===== src/rtl/apb_cmd_master.sv =====
// APB4 initiator: turns a valid/ready command stream into single APB transfers
// and returns each result (read data, slave error, timeout) on a response stream.
module apb_cmd_master #(
  parameter int ADDR_W         = 32,
  parameter int DATA_W         = 32,
  parameter int TIMEOUT_CYCLES = 256
) (
  input  logic                pclk,
  input  logic                prst_n,
  input  logic                cmd_valid,
  output logic                cmd_ready,
  input  logic [ADDR_W-1:0]   cmd_addr,
  input  logic                cmd_write,
  input  logic [DATA_W-1:0]   cmd_wdata,
  input  logic [DATA_W/8-1:0] cmd_strb,
  output logic                rsp_valid,
  input  logic                rsp_ready,
  output logic [DATA_W-1:0]   rsp_rdata,
  output logic                rsp_err,
  output logic                rsp_timeout,
  output logic [ADDR_W-1:0]   m_apb_paddr,
  output logic                m_apb_psel,
  output logic                m_apb_penable,
  output logic                m_apb_pwrite,
  output logic [DATA_W-1:0]   m_apb_pwdata,
  output logic [DATA_W/8-1:0] m_apb_pstrb,
  input  logic                m_apb_pready,
  input  logic [DATA_W-1:0]   m_apb_prdata,
  input  logic                m_apb_pslverr
);

  localparam int STRB_W = DATA_W / 8;
  localparam int CNT_W  = (TIMEOUT_CYCLES > 0) ? $clog2(TIMEOUT_CYCLES + 1) : 1;
  localparam bit TO_EN  = (TIMEOUT_CYCLES > 0);
  // Counter value seen during the last ACCESS cycle that is still allowed.
  localparam logic [CNT_W-1:0] TO_LAST =
      (TIMEOUT_CYCLES > 0) ? CNT_W'(TIMEOUT_CYCLES - 1) : '0;

  typedef enum logic [1:0] {IDLE, SETUP, ACCESS, RESP} state_t;

  state_t              state_reg;
  logic                rst_done_reg;
  logic [CNT_W-1:0]    cnt_reg;
  logic                psel_reg;
  logic                penable_reg;
  logic                pwrite_reg;
  logic [ADDR_W-1:0]   paddr_reg;
  logic [DATA_W-1:0]   pwdata_reg;
  logic [STRB_W-1:0]   pstrb_reg;
  logic                rsp_valid_reg;
  logic [DATA_W-1:0]   rsp_rdata_reg;
  logic                rsp_err_reg;
  logic                rsp_timeout_reg;
  logic [STRB_W-1:0]   strb_masked;
  logic                timeout_hit;

  // Reads must present all-zero strobes on the bus.
  genvar gi;
  generate
    for (gi = 0; gi < STRB_W; gi++) begin : g_strb
      assign strb_masked[gi] = cmd_strb[gi] & cmd_write;
    end
  endgenerate

  assign timeout_hit = TO_EN && (cnt_reg == TO_LAST);

  // Held low until the first edge that sees reset released.
  assign cmd_ready = rst_done_reg && (state_reg == IDLE);

  always_ff @(posedge pclk) begin
    if (!prst_n) begin
      state_reg       <= IDLE;
      rst_done_reg    <= 1'b0;
      cnt_reg         <= '0;
      psel_reg        <= 1'b0;
      penable_reg     <= 1'b0;
      pwrite_reg      <= 1'b0;
      paddr_reg       <= '0;
      pwdata_reg      <= '0;
      pstrb_reg       <= '0;
      rsp_valid_reg   <= 1'b0;
      rsp_rdata_reg   <= '0;
      rsp_err_reg     <= 1'b0;
      rsp_timeout_reg <= 1'b0;
    end else begin
      rst_done_reg <= 1'b1;
      case (state_reg)
        IDLE: begin
          if (cmd_valid && cmd_ready) begin
            state_reg   <= SETUP;
            psel_reg    <= 1'b1;
            penable_reg <= 1'b0;
            paddr_reg   <= cmd_addr;
            pwrite_reg  <= cmd_write;
            pwdata_reg  <= cmd_wdata;
            pstrb_reg   <= strb_masked;
          end
        end
        SETUP: begin
          state_reg   <= ACCESS;
          penable_reg <= 1'b1;
          cnt_reg     <= '0;
        end
        ACCESS: begin
          if (cnt_reg != {CNT_W{1'b1}}) begin
            cnt_reg <= cnt_reg + CNT_W'(1);
          end
          // A ready completer in the final allowed cycle beats the timeout.
          if (m_apb_pready) begin
            state_reg       <= RESP;
            psel_reg        <= 1'b0;
            penable_reg     <= 1'b0;
            rsp_valid_reg   <= 1'b1;
            rsp_rdata_reg   <= pwrite_reg ? '0 : m_apb_prdata;
            rsp_err_reg     <= m_apb_pslverr;
            rsp_timeout_reg <= 1'b0;
          end else if (timeout_hit) begin
            state_reg       <= RESP;
            psel_reg        <= 1'b0;
            penable_reg     <= 1'b0;
            rsp_valid_reg   <= 1'b1;
            rsp_rdata_reg   <= '0;
            rsp_err_reg     <= 1'b1;
            rsp_timeout_reg <= 1'b1;
          end
        end
        RESP: begin
          if (rsp_ready) begin
            state_reg       <= IDLE;
            rsp_valid_reg   <= 1'b0;
            rsp_rdata_reg   <= '0;
            rsp_err_reg     <= 1'b0;
            rsp_timeout_reg <= 1'b0;
          end
        end
        default: state_reg <= IDLE;
      endcase
    end
  end

  assign m_apb_psel    = psel_reg;
  assign m_apb_penable = penable_reg;
  assign m_apb_pwrite  = pwrite_reg;
  assign m_apb_paddr   = paddr_reg;
  assign m_apb_pwdata  = pwdata_reg;
  assign m_apb_pstrb   = pstrb_reg;
  assign rsp_valid     = rsp_valid_reg;
  assign rsp_rdata     = rsp_rdata_reg;
  assign rsp_err       = rsp_err_reg;
  assign rsp_timeout   = rsp_timeout_reg;

endmodule


===== config.mk =====
export PLATFORM = asap7
export DESIGN_NAME = apb_cmd_master
export DESIGN_NICKNAME = d
export VERILOG_FILES = /design/src/rtl/apb_cmd_master.sv
export SDC_FILE = /design/constraint.sdc
export NUM_CORES = 1
export LEC_CHECK = 0
export ABC_CLOCK_PERIOD_IN_PS = 255
export BUFFER_PORTS_ARGS = -buffer_cell BUFx2_ASAP7_75t_R
export CORE_MARGIN = 1
export CORE_UTILIZATION = 32
export CORNER = BC
export CTS_CLUSTER_DIAMETER = 40
export CTS_CLUSTER_SIZE = 16
export DETAILED_ROUTE_END_ITERATION = 7
export GPL_ROUTABILITY_DRIVEN = 1
export PLACE_DENSITY = 0.64
export SLEW_MARGIN = 25
export SYNTH_ARGS = -nofsm -noshare
export SYNTH_HDL_FRONTEND = slang
export SYNTH_SLANG_ARGS = --single-unit
export TNS_END_PERCENT = 100

===== constraint.sdc =====
# times in ps, capacitances in fF
create_clock -name pclk -period 255 [get_ports pclk]
set_input_delay 51 -clock pclk [delete_from_list [all_inputs] [get_ports pclk]]
set_output_delay 51 -clock pclk [all_outputs]
set_load 2 [all_outputs]

After elaboration in Yosys (flattened, before gate mapping):

Cells that the tools add are included.
W data, S select, Z words.

* flip-flop bits (word level): 118
* input bits: 107
* output and inout port bits: 107
* logic and storage cells: 67

* add/subtract/negate cells: 1
* eq/ne operators: 9
* muxes and demuxes: 27
* bitwise gates (word level): 4
* reduce and logical (&&, ||, !) cells: 13

Operators by type and width (number)
* $mux W32: 4
* $pmux W32 S2: 1
* $pmux W9 S2: 1
* $reduce_and A3 Y1: 4
* $mux W1: 10
* $add A9 B1 Y9 const B: 1
* $eq A9 B8 Y1 const B: 1
* $mux W9: 1
* $ne A9 B9 Y1 const B: 1
* $mux W2: 4
* $pmux W1 S2: 4
* $pmux W2 S4: 1
* $reduce_bool A2 Y1: 3
* $and A1 B1 Y1: 4
* $eq A2 B2 Y1 const B: 2
* $ne A2 B2 Y1 const B: 2
* $reduce_and A2 Y1: 2
* $ne A3 B3 Y1 const B: 1
* $pmux W1 S3: 1
* $reduce_bool A3 Y1: 1
* $eq A2 B1 Y1 const B: 1
* $logic_and A1 B1 Y1: 2
* $logic_not A2 Y1: 1
* $ne A2 B1 Y1 const B: 1

Longest topological paths before layout:

Gate-level depths: netlist (run 1).

* depth after elaboration: 5
* gate-level depth with buffers: 6
* mapped depth without buffers: 4

Worst setup path after synthesis (run 1):

Ideal clock, no wire load.

* path kind: flip-flop to flip-flop
* start point: register cnt_reg[0]
* end point: register rsp_rdata_reg[10] (netlist: rsp_rdata[10])
* setup time: 9.2 ps
* arrival: 191.4 ps
* required time: 245.8 ps
* slack: 54.4 ps
* stages on the path, launching flop included: 7
* path buffers: 2
* clock period less this slack: 200.6 ps
* cells stage by stage: DFFHQNx1 OR4x1 BUFx6f OR3x1 OA211x2 BUFx6f AO32x1

* word-level cells in the longest chain between the ends: 3

Ends and longest elaborated chain
* from (decl): RTL line 43 `logic [CNT_W-1:0] cnt_reg;`
* from (signal assigned): RTL line 106 `cnt_reg <= cnt_reg + CNT_W'(1);`
* $eq A9 B8 Y1: RTL line 65 `assign timeout_hit = TO_EN && (cnt_reg == TO_LAST);`
* $ne A3 B3 Y1 (no line)
* $reduce_and A3 Y1 (no line)
* to (signal assigned): RTL line 114 `rsp_rdata_reg <= pwrite_reg ? '0 : m_apb_prdata;`
* to (decl): RTL line 51 `logic [DATA_W-1:0] rsp_rdata_reg;`

No other way between the ends.
A chain may end at the register's enable or synchronous reset.

Final worst setup path (run 1):

* start point: register state_reg[0]
* end point: output port cmd_ready

* word-level cells in the longest chain between the ends: 2

Ends and longest elaborated chain
* from (decl): RTL line 41 `state_t state_reg;`
* from (signal assigned): RTL line 72 `state_reg <= IDLE;`
* from (signal assigned): RTL line 90 `state_reg <= SETUP;`
* from (signal assigned): RTL line 100 `state_reg <= ACCESS;`
* $logic_not A2 Y1: RTL line 68 `assign cmd_ready = rst_done_reg && (state_reg == IDLE);`
* $logic_and A1 B1 Y1: RTL line 68
* to (decl): RTL line 11 `output logic cmd_ready,`

No other way between the ends.

==> impl_metrics.env, run 1 <==
export IMPL_ant_nets=0
export IMPL_timing_final_max_slew_violations=0
export IMPL_globalRouteOverflowTotal=0
export IMPL_yosys_cell_types_count=25
export IMPL_clk_latency_ps=61
export IMPL_gpl_final_weighted_congestion=0.529
export IMPL_final_util_pct=43.7
export IMPL_report_final_setup_viol=0
export IMPL_grt_pass1_wl_um=2480
export IMPL_worstHoldPathCells=2
export IMPL_setup_tns_final_ps=0
export IMPL_die_width_um=16.6
export IMPL_cellLeakagePower_nw=59.9
export IMPL_r2r_end="rsp_rdata[9]$_SDFFE_PN0P_"
export IMPL_finalHoldViolations=0
export IMPL_post_layout_nonfiller_instances=845
export IMPL_seq_power_share_pct=39.5
export IMPL_htree_num_levels=4
export IMPL_routed_wl_m4_um=154
export IMPL_rsz_0062_raised_after_global_routing="false"
export IMPL_vias_per_inst=6.28
export IMPL_post_synth_inst_count=517
export IMPL_p_sw_share_pct=24.1
export IMPL_synth_seq_area_share_pct=50.7
export IMPL_first_pass_iters=4
export IMPL_postSynth_asyncResetShare_pct=0
export IMPL_die_area_um2=275
export IMPL_fin_worst_hold_slack_ps=3.48
export IMPL_m3RoutedLength_um=670
export IMPL_grt_start_max_net_pins=54
export IMPL_chip_height_um=16.6
export IMPL_hold_path_end="rsp_rdata[26]$_SDFFE_PN0P_"
export IMPL_flop2flop_setup_slack_ps=41
export IMPL_dp_hpwl_um=1150
export IMPL_total_number_of_vias=5307
export IMPL_std_cell_rows=53
export IMPL_grt_util_all_layers_pct=7.01
export IMPL_reg2reg_from="state_reg[0]$_SDFFE_PN0P_"
export IMPL_cellInternalPower_mw=1.48
export IMPL_critical_path_slowest_cell="DFFHQNx1_ASAP7_75t_R"
export IMPL_syn_cell_area_um2=67.9
export IMPL_start_kind="flop"
export IMPL_biggest_area_contributors_in_the_synthesized_netlist="DFFHQNx1_ASAP7_75t_R (51%), OA211x2_ASAP7_75t_R (12%), OR2x2_ASAP7_75t_R (8.8%), INVx1_ASAP7_75t_R (7.6%), AO32x1_ASAP7_75t_R (5.7%)"
export IMPL_clk_pin_slew_ps=13
export IMPL_worstRegToRegCells=4
export IMPL_postSynthNetCount=624
export IMPL_worst_setup_path_class="flop to output port"
export IMPL_cts_buffers=17
export IMPL_synth_top_area_cell="DFFHQNx1_ASAP7_75t_R"
export IMPL_power_share_clock_pct=48.1
export IMPL_areaGrowthSynthToFinish_pct=33.6
export IMPL_worst_slew_pin_transition_ps=106
export IMPL_hold_wc_path_type="input pin to flop"
export IMPL_post_route_period_util_pct=86.3
export IMPL_number_of_gates_given_a_new_drive_strength_after_cts=0
export IMPL_pwr_density_cell_nw_per_um2=21500
export IMPL_insertedDiodeCount=0
export IMPL_drt_wirelength_per_cell_um=1.90
export IMPL_cts_tree="built"
export IMPL_final_fill_count=1034
export IMPL_combinationalPowerShare_pct=12.4
export IMPL_synth_area_per_cell_um2=0.131
export IMPL_fp_coreArea_um2=208
export IMPL_netlist_top_cells_count="DFFHQNx1_ASAP7_75t_R (118), INVx1_ASAP7_75t_R (118), OA211x2_ASAP7_75t_R (69)"
export IMPL_yosysWarningCount=1
export IMPL_crit_path_max_incr_delay_ps=69
export IMPL_period_minus_slack_ps=220
export IMPL_detail_route_wirelength_m2_um=655
export IMPL_wl_um=1600
export IMPL_timing_critical_path_cells="AND3x1 -> BUFx2"
export IMPL_vdd_drop_max_mv=6.30
export IMPL_root_buffer="BUFx4_ASAP7_75t_R"
export IMPL_number_of_nets_in_the_final_layout=833
export IMPL_dpl_cell_count=810
export IMPL_max_clock_freq_ghz=4.54
export IMPL_maxSlewHeadroom_pct=67.0
export IMPL_final_layout_size_suffix_gt1_share_pct=56.2
export IMPL_worst_endpoint_arrival_ps=169
export IMPL_drt_initial_drc_count=84
export IMPL_port_buffers=213
export IMPL_critical_path_endpoint_type="output port"
export IMPL_hold_path_startpoint="m_apb_prdata[26]"
export IMPL_cp_max_fo=13
export IMPL_data_required_time_at_the_worst_endpoint_ps=204
export IMPL_result_of_the_run="finished clean"
export IMPL_synth_top_cell_area_share_pct=50.7
export IMPL_synth_top_flop_cell="DFFHQNx1_ASAP7_75t_R"
export IMPL_multi_input_area_um2=25.4
export IMPL_first_global_vias=4753
export IMPL_floorplan_initialDensity_pct=32.7
export IMPL_ioPinCount=214
export IMPL_clock_skew_final_ps=3.56
export IMPL_postSynthRegisterBits=118
export IMPL_register_area_um2=34.4
export IMPL_clock_path_buffers=2
export IMPL_timing_max_cap_violations=0
export IMPL_cts_sinks=118
export IMPL_p_switching_mw=0.471
export IMPL_drcViolationCount=0
cells by family (layout without fill, tap and decap cells):
family / Yosys count / in the layout / synth area share, %
and+or+nand+nor: 115 / 115 / 15.3
DFF: 118 / 118 / 50.7
AOI/OAI and AO/OA: 130 / 130 / 22.1
buffers and inverters: 154 / 376 / 11.9
power by group through the flow:
stage / clock, mW / sequential, mW / combinational, mW
floorplan: 0 / 0.787 / 0.158
global placement: 0 / 0.790 / 0.243
detailed placement: 0 / 0.790 / 0.243
CTS: 0.952 / 0.769 / 0.244
global route: 0.972 / 0.770 / 0.255
finish: 0.938 / 0.769 / 0.242
worst max-delay path by stage:
stage,slack [ps],to,startpoint,depth (start not counted)
floorplan,54,rsp_rdata[10]$_SDFFE_PN0P_,cnt_reg[0]$_SDFFE_PN0P_,6
global placement,42,rsp_rdata[7]$_SDFFE_PN0P_,cnt_reg[5]$_SDFFE_PN0P_,4
detailed placement,40,rsp_rdata[7]$_SDFFE_PN0P_,state_reg[0]$_SDFFE_PN0P_,4
CTS,32,cmd_ready,state_reg[0]$_SDFFE_PN0P_,2
global route,27,cmd_ready,state_reg[0]$_SDFFE_PN0P_,2
finish,35,cmd_ready,state_reg[0]$_SDFFE_PN0P_,2
area by class of cell:
type                    instances  share of cell area, %
well taps                     106                   3.41
repair buffers                226                   18.3
flip-flops and latches        118                   37.9
multi-input cells             245                   28.0
clock inverters                 9                  0.980
clock buffers                  23                   5.67
inverters                     118                   5.69
repair_timing:
item,4_1_cts,5_1_grt
setup buffers,0,0
endpoints found under the hold margin,0,3
hold buffers,0,3
metal layers:
metal	global-route usage [%]	part of all wire [%]	vias to the layer above
M1	-	-	2149
M6	0	0	0
M2	16.2	41	2680
M3	11.8	42	336
M5	3.68	7.6	0
M7	0	0	-
M4	3.14	9.6	142
cells in the final DEF (no fill, tap or decap), drive strengths merged:
master  count
BUF       249
INV       127
DFFHQN    118
OA211      69
OR2        68
AO32       33
OA21       11
AND3       10
AND4        9
AND2        8
AO21        8
OR3         5
NAND2       4
OR4         4
NOR2        3
OAI21       3
OR5         2
AO22        2
NOR3        1
AO211       1
AOI221      1
AND5        1
AO221       1
AOI21       1
through the flow:
step | cell area [um^2] | setup slack [ps] | total power, mW
CTS | 90.5 | 31.7 | 1.97
finish | 90.8 | 34.9 | 1.95
global placement | 84.5 | 41.8 | 1.03
global route | 90.8 | 27.2 | 2.00
floorplan | 67.9 | 54.4 | 0.945
detailed placement | 84.5 | 39.7 | 1.03
critical path: cells and delay by family (launching register included):
family | cells | cell delay [ps]
buf+inv | 1 | 15
simple gates | 1 | 23
flops | 1 | 69
Power figures use the tool's default switching activity.
==> inputs of run 2 (changes only) <==
--- a/config.mk
+++ b/config.mk
@@ -5,7 +5,8 @@
 export SDC_FILE = /design/constraint.sdc
 export NUM_CORES = 1
 export LEC_CHECK = 0
-export ABC_CLOCK_PERIOD_IN_PS = 255
+export ABC_AREA = 1
+export ABC_CLOCK_PERIOD_IN_PS = 290
 export BUFFER_PORTS_ARGS = -buffer_cell BUFx2_ASAP7_75t_R
 export CORE_MARGIN = 1
 export CORE_UTILIZATION = 32
@@ -14,7 +15,7 @@
 export CTS_CLUSTER_SIZE = 16
 export DETAILED_ROUTE_END_ITERATION = 7
 export GPL_ROUTABILITY_DRIVEN = 1
-export PLACE_DENSITY = 0.64
+export PLACE_DENSITY = 0.63
 export SLEW_MARGIN = 25
 export SYNTH_ARGS = -nofsm -noshare
 export SYNTH_HDL_FRONTEND = slang
==> constraint.sdc (replaced) <==
# times in ps, capacitances in fF
create_clock -name pclk -period 290 [get_ports pclk]
set_input_delay 58 -clock pclk [delete_from_list [all_inputs] [get_ports pclk]]
set_output_delay 58 -clock pclk [all_outputs]
set_load 2 [all_outputs]
==> run 2 against run 1 <==
Critical path depth is 1 higher. Total power rose by 22%. Count of clock-buffer cells in the layout unchanged. Hold slack better by 8.2 ps. Clock skew increased by 0.31 ps. Non-clock buffer count fell by 4. Wire length up 6.1%. Register-to-register slack gained 29 ps. Largest power group unchanged. Flip-flop and latch count unchanged. Final cell count rose by 9.5%. Critical endpoint unchanged.
==> impl_metrics.env, run 2 <==
export IMPL_timing_critical_path_buf_inv=1
export IMPL_post_route_period_util_pct=80.1
export IMPL_clk_latency_ps=61
export IMPL_syn_cell_area_um2=76.7
export IMPL_worst_endpoint_arrival_ps=174
export IMPL_layout_setup_ws_ps=57.8
export IMPL_final_layout_size_suffix_gt1_share_pct=50.6
export IMPL_cellLeakagePower_nw=62.2
export IMPL_number_of_buffers_added_for_setup_after_cts=0
export IMPL_number_of_nets_in_the_final_layout=905
export IMPL_cts_sinks=118
export IMPL_yosysWarningCount=1
export IMPL_first_global_vias=5248
export IMPL_insertedDiodeCount=0
export IMPL_postSynthNetCount=702
export IMPL_p_switching_mw=0.727
export IMPL_wl_um=1700
export IMPL_total_number_of_vias=5493
export IMPL_multi_input_area_um2=32.9
export IMPL_max_clock_freq_ghz=4.31
export IMPL_postSynth_asyncResetShare_pct=0
export IMPL_gpl_final_weighted_congestion=0.548
export IMPL_die_width_um=17.5
export IMPL_floorplan_initialDensity_pct=32.3
export IMPL_fp_coreArea_um2=238
export IMPL_start_kind="flop"
export IMPL_port_buffers=213
export IMPL_worst_slew_pin_transition_ps=125
export IMPL_count_of_hold_fix_buffers_inserted_at_cts=0
export IMPL_first_pass_iters=2
export IMPL_ant_nets=0
export IMPL_detailed_place_area_um2=92.6
export IMPL_globalRouteOverflowTotal=0
export IMPL_p_sw_share_pct=30.5
export IMPL_timing_critical_path_cells="NAND2x2 -> NOR2x2 -> BUFx2"
export IMPL_critical_path_slowest_cell="DFFHQNx1_ASAP7_75t_R"
export IMPL_report_final_setup_viol=0
export IMPL_areaGrowthSynthToFinish_pct=30.2
export IMPL_worstHoldPathCells=3
export IMPL_maxSlewHeadroom_pct=61.0
export IMPL_yosys_cell_types_count=22
export IMPL_clock_skew_final_ps=3.87
export IMPL_die_area_um2=306
export IMPL_total_power_mw=2.38
export IMPL_layout_cell_area_non_filler_um2=99.9
export IMPL_data_required_time_at_the_worst_endpoint_ps=232
export IMPL_grt_util_all_layers_pct=6.83
export IMPL_postSynthRegisterBits=118
export IMPL_synth_area_per_cell_um2=0.129
export IMPL_drt_initial_drc_count=104
export IMPL_synthMostInstantiatedCell="OA21x2_ASAP7_75t_R"
export IMPL_timing_final_max_slew_violations=0
export IMPL_pwr_density_cell_nw_per_um2=23900
export IMPL_cell_depth_of_the_worst_setup_path=3
export IMPL_critical_path_endpoint_type="output port"
export IMPL_critPathTopFamily="flip-flops"
export IMPL_setup_tns_final_ps=0
export IMPL_std_cell_rows=57
export IMPL_power_share_clock_pct=37.9
export IMPL_dp_hpwl_um=1240
export IMPL_clk_pin_slew_ps=13
export IMPL_drt_wirelength_per_cell_um=1.84
export IMPL_synth_top_cell_area_share_pct=44.8
export IMPL_result_of_the_run="finished clean"
export IMPL_ioPinCount=214
export IMPL_drcViolationCount=0
export IMPL_root_buffer="BUFx4_ASAP7_75t_R"
export IMPL_finalHoldViolations=0
export IMPL_biggest_area_contributors_in_the_synthesized_netlist="DFFHQNx1_ASAP7_75t_R (45%), OA21x2_ASAP7_75t_R (17%), AOI21x1_ASAP7_75t_R (7.1%), INVx1_ASAP7_75t_R (6.9%), OAI21x1_ASAP7_75t_R (6.4%)"
export IMPL_combinationalPowerShare_pct=27.2
export IMPL_synth_seq_area_share_pct=44.8
export IMPL_crit_path_max_incr_delay_ps=57
export IMPL_post_place_ws_ps=74.5
export IMPL_cellInternalPower_mw=1.66
export IMPL_netlist_top_cells_count="OA21x2_ASAP7_75t_R (131), INVx1_ASAP7_75t_R (121), DFFHQNx1_ASAP7_75t_R (118)"
export IMPL_register_area_um2=34.4
export IMPL_htree_num_levels=4
export IMPL_highest_count_cells_in_the_layout_ignoring_fill_and_taps="BUFx2_ASAP7_75t_R (214), OA21x2_ASAP7_75t_R (131), INVx1_ASAP7_75t_R (120)"
export IMPL_rsz_0062_raised_after_global_routing="false"
export IMPL_grt_start_max_net_pins=70
export IMPL_vdd_drop_max_mv=7.25
export IMPL_worst_setup_path_class="flop to output port"
export IMPL_chip_height_um=17.5
export IMPL_final_fill_count=1176
export IMPL_seq_power_share_pct=35.0
export IMPL_post_synth_inst_count=595
export IMPL_cp_max_fo=6
export IMPL_vias_per_inst=5.94
export IMPL_clock_path_buffers=2
export IMPL_grt_pass1_wl_um=2640
export IMPL_worstRegToRegCells=6
export IMPL_synth_top_flop_cell="DFFHQNx1_ASAP7_75t_R"
export IMPL_layout_cells_most_common="BUFx2_ASAP7_75t_R"
export IMPL_cts_tree="built"
export IMPL_cts_buffers=17
export IMPL_period_minus_slack_ps=232
export IMPL_number_of_gates_given_a_new_drive_strength_after_cts=0
export IMPL_timing_max_cap_violations=0
export IMPL_synth_top_area_cell="DFFHQNx1_ASAP7_75t_R"
export IMPL_hold_wc_path_type="input pin to flop"
## run 2: changes by cell type in the layout (fill, tap and decap cells not counted), moves of 9 or more
cell / before / now
OR2x2_ASAP7_75t_R: 68 / 0
AND4x1_ASAP7_75t_R: 9 / 0
AO32x1_ASAP7_75t_R: 33 / 0
OAI21x1_ASAP7_75t_R: 3 / 42
AOI21x1_ASAP7_75t_R: 1 / 47
NAND2x1_ASAP7_75t_R: 4 / 41
OA211x2_ASAP7_75t_R: 69 / 0
OA21x2_ASAP7_75t_R: 11 / 131
## run 2: path summary, 6_finish.rpt
| kind | slack, ps | to | startpoint |
|---|---|---|---|
| hold reg to reg | 37 | m_apb_psel$_SDFFE_PN0P_ | m_apb_psel$_SDFFE_PN0P_ |
| hold / removal | 12 | rsp_rdata[30]$_SDFFE_PN0P_ | m_apb_prdata[30] |
| setup reg to reg | 69 | m_apb_paddr[31]$_SDFFE_PN0P_ | state_reg[1]$_SDFFE_PN0P_ |
| setup / recovery | 58 | cmd_ready | state_reg[1]$_SDFFE_PN0P_ |
## run 2: worst min-delay path, stage by stage
cell and delay, ps:
BUFx2_ASAP7_75t_R 11, NAND2x1_ASAP7_75t_R 8, AOI21x1_ASAP7_75t_R 7
## run 2: cells by family (layout without fill, tap and decap cells)
| family | after synthesis | count (layout) | share of synthesized area, % |
|---|---|---|---|
| compound gates | 238 | 238 | 33.2 |
| buf+inv | 162 | 378 | 12.3 |
| flops | 118 | 118 | 44.8 |
| simple gates | 77 | 77 | 9.65 |
## run 2: area by class of cell
class / instances / share of cell area, %
tap: 114 / 3.33
sequential: 118 / 34.4
clock inverter: 9 / 1.65
multi-input combinational: 315 / 32.9
inverter: 124 / 5.49
timing repair buffer: 222 / 16.6
clock buffer: 23 / 5.63
## run 2: metal layers
metal	GRT usage, %	vias up	wire length (um)
M1	-	2285	-
M2	15.6	2760	692
M3	10.6	335	663
M4	4.89	113	242
M5	3.13	0	102
M6	0	0	0
M7	0	-	0
## run 2: power groups by stage
stage	sequential (mW)	clock, mW	combinational, mW
global route	0.837	0.936	0.681
CTS	0.833	0.915	0.655
global placement	0.852	0	0.654
floorplan	0.849	0	0.509
detailed placement	0.852	0	0.653
finish	0.833	0.902	0.648
## run 2: stage by stage
| stage | hold WS (ps) | instances | util [%] |
|---|---|---|---|
| 3_5_place_dp | 36.4 | 893 | 39.0 |
| 2_1_floorplan | 35.2 | 595 | - |
| 5_1_grt | 7.46 | 925 | 42.0 |
| 6_report | 11.7 | 925 | 42.0 |
| 3_3_place_gp | 36.1 | 893 | 39.0 |
| 4_1_cts | 9.41 | 925 | 42.0 |
==> inputs of run 3 (changes only) <==
--- a/config.mk
+++ b/config.mk
@@ -6,7 +6,7 @@
 export NUM_CORES = 1
 export LEC_CHECK = 0
 export ABC_AREA = 1
-export ABC_CLOCK_PERIOD_IN_PS = 290
+export ABC_CLOCK_PERIOD_IN_PS = 185
 export BUFFER_PORTS_ARGS = -buffer_cell BUFx2_ASAP7_75t_R
 export CORE_MARGIN = 1
 export CORE_UTILIZATION = 32
@@ -15,7 +15,7 @@
 export CTS_CLUSTER_SIZE = 16
 export DETAILED_ROUTE_END_ITERATION = 7
 export GPL_ROUTABILITY_DRIVEN = 1
-export PLACE_DENSITY = 0.63
+export PLACE_DENSITY = 0.65
 export SLEW_MARGIN = 25
 export SYNTH_ARGS = -nofsm -noshare
 export SYNTH_HDL_FRONTEND = slang
==> constraint.sdc (replaced) <==
# times in ps, capacitances in fF
create_clock -name pclk -period 185 [get_ports pclk]
set_input_delay 37 -clock pclk [delete_from_list [all_inputs] [get_ports pclk]]
set_output_delay 37 -clock pclk [all_outputs]
set_load 2 [all_outputs]
==> run 3 against run 2 <==
The flow now finishes with violations (negative setup slack). Highest routed layer unchanged. First-iteration DRC count is 17% lower. Clock power is 35% higher. Total power is 56% higher.
==> impl_metrics.env, run 3 (synthesized netlist as in run 2, its figures left out) <==
export IMPL_result_of_the_run="complete, but fails checks"
export IMPL_violated_checks="negative setup slack"
export IMPL_start_kind="flop"
export IMPL_post_route_period_util_pct=102
export IMPL_post_layout_nonfiller_instances=1072
export IMPL_critical_path_endpoint_type="flop"
export IMPL_port_buffers=213
export IMPL_chip_height_um=17.5
export IMPL_wl_um=1820
export IMPL_dpl_cell_count=919
export IMPL_detailed_place_area_um2=95.3
export IMPL_die_width_um=17.5
export IMPL_layout_cells_most_common="BUFx2_ASAP7_75t_R"
export IMPL_htree_num_levels=4
export IMPL_root_buffer="BUFx4_ASAP7_75t_R"
export IMPL_floorplan_initialDensity_pct=32.3
export IMPL_clock_path_buffers=2
export IMPL_die_area_um2=306
export IMPL_pwr_density_cell_nw_per_um2=33400
export IMPL_cellLeakagePower_nw=71.5
export IMPL_total_power_mw=3.73
export IMPL_globalRouteOverflowTotal=0
export IMPL_vdd_drop_max_mv=9.17
export IMPL_grt_pass1_wl_um=2830
export IMPL_drt_initial_drc_count=86
export IMPL_timing_critical_path_cells="NAND2x2 -> NOR2x2 -> BUFx3 -> NAND2x2 -> BUFx3 -> BUFx6f -> OA21x2 -> OA21x2"
export IMPL_layout_cell_area_non_filler_um2=111
export IMPL_vias_per_inst=5.80
export IMPL_clock_skew_final_ps=3.15
export IMPL_worst_endpoint_arrival_ps=241
export IMPL_finalHoldViolations=0
export IMPL_hold_wc_path_type="input pin to flop"
export IMPL_fin_worst_hold_slack_ps=1.56
export IMPL_first_pass_iters=3
export IMPL_grt_util_all_layers_pct=7.21
export IMPL_final_util_pct=46.9
export IMPL_data_required_time_at_the_worst_endpoint_ps=238
export IMPL_dp_hpwl_um=1300
export IMPL_worst_slew_pin_transition_ps=104
export IMPL_timing_max_cap_violations=0
export IMPL_drt_wirelength_per_cell_um=1.70
export IMPL_maxSlewHeadroom_pct=67.5
export IMPL_first_global_vias=5927
export IMPL_period_minus_slack_ps=188
export IMPL_highest_count_cells_in_the_layout_ignoring_fill_and_taps="BUFx2_ASAP7_75t_R (317), OA21x2_ASAP7_75t_R (131), INVx1_ASAP7_75t_R (120)"
export IMPL_areaGrowthSynthToFinish_pct=45.2
export IMPL_final_layout_size_suffix_gt1_share_pct=58.2
export IMPL_crit_path_max_incr_delay_ps=49
export IMPL_timing_final_max_slew_violations=0
export IMPL_total_number_of_vias=6221
export IMPL_drcViolationCount=0
export IMPL_cts_tree="built"
export IMPL_rsz_0062_raised_after_global_routing="true"
export IMPL_setup_tns_final_ps=-46.6
export IMPL_std_cell_rows=57
export IMPL_cts_sinks=118
export IMPL_clk_pin_slew_ps=13
export IMPL_gpl_final_weighted_congestion=0.551
export IMPL_insertedDiodeCount=0
export IMPL_ioPinCount=214
export IMPL_worst_setup_path_class="flop to flop"
export IMPL_max_clock_freq_ghz=5.32
export IMPL_cts_buffers=17
export IMPL_clk_latency_ps=61
export IMPL_critical_path_slowest_cell="DFFHQNx2_ASAP7_75t_R"
export IMPL_ant_nets=0
export IMPL_post_place_ws_ps=5.81
export IMPL_layout_setup_ws_ps=-3.09
export IMPL_fp_coreArea_um2=238
export IMPL_cp_max_fo=9
export IMPL_number_of_nets_in_the_final_layout=1052
export IMPL_grt_start_max_net_pins=57
export IMPL_report_final_setup_viol=28
run 3: cell types whose count changed in the layout (fill, tap and decap cells not counted), sizes merged:
cell     delta
BUF       +142
INV         +3
CKINVDC     +1
NAND2       +1
run 3: critical path, delay by kind of cell (launching register included):
kind	cells	cell delay [ps]
buffers and inverters	3	51
and+or+nand+nor	3	45
DFF	1	49
AOI/OAI and AO/OA	2	32
run 3: power by group:
group / internal, mW / switching [mW] / total [mW] / leakage (nW)
registers: 1.24 / 0.0561 / 1.30 / 19.3
logic: 0.579 / 0.634 / 1.21 / 47.0
clock network: 0.719 / 0.496 / 1.22 / 5.21
total: 2.54 / 1.19 / 3.73 / 71.5
run 3: worst paths after layout:
path | slack, ps | start | endpoint | cells after the start
max | -3 | state_reg[0]$_SDFFE_PN0P_ | m_apb_pwdata[13]$_SDFFE_PN0P_ | 8
min | 2 | m_apb_prdata[18] | rsp_rdata[18]$_SDFFE_PN0P_ | 4
max reg2reg | -3 | state_reg[0]$_SDFFE_PN0P_ | m_apb_pwdata[13]$_SDFFE_PN0P_ | 8
min reg2reg | 37 | m_apb_psel$_SDFFE_PN0P_ | m_apb_psel$_SDFFE_PN0P_ | 1
run 3: layer usage:
layer	track usage (%)	vias up	wire length, um
M1	-	2580	-
M2	15.8	3173	716
M3	12.5	355	780
M4	4.66	113	230
M5	2.83	0	92
M6	0	0	0
M7	0	-	0
run 3: repair_timing:
item / in CTS / in global routing
pin swaps: 1 / 5
resized for setup: 4 / 18
hold buffers: 82 / 23
setup endpoints to repair: 1 / 96
hold endpoints to repair: 83 / 23
setup buffers: 1 / 9
gates cloned: 0 / 6
run 3: cell type report:
cell class              instances  area, um^2
clock buffers                  20        4.36
clock inverters                12        2.08
fillers                      1164         126
inverters                     124        5.51
multi-input cells             316        33.0
flip-flops and latches        118        34.4
well taps                     114        3.32
repair buffers                367        28.6
repair inverters                1      0.0583
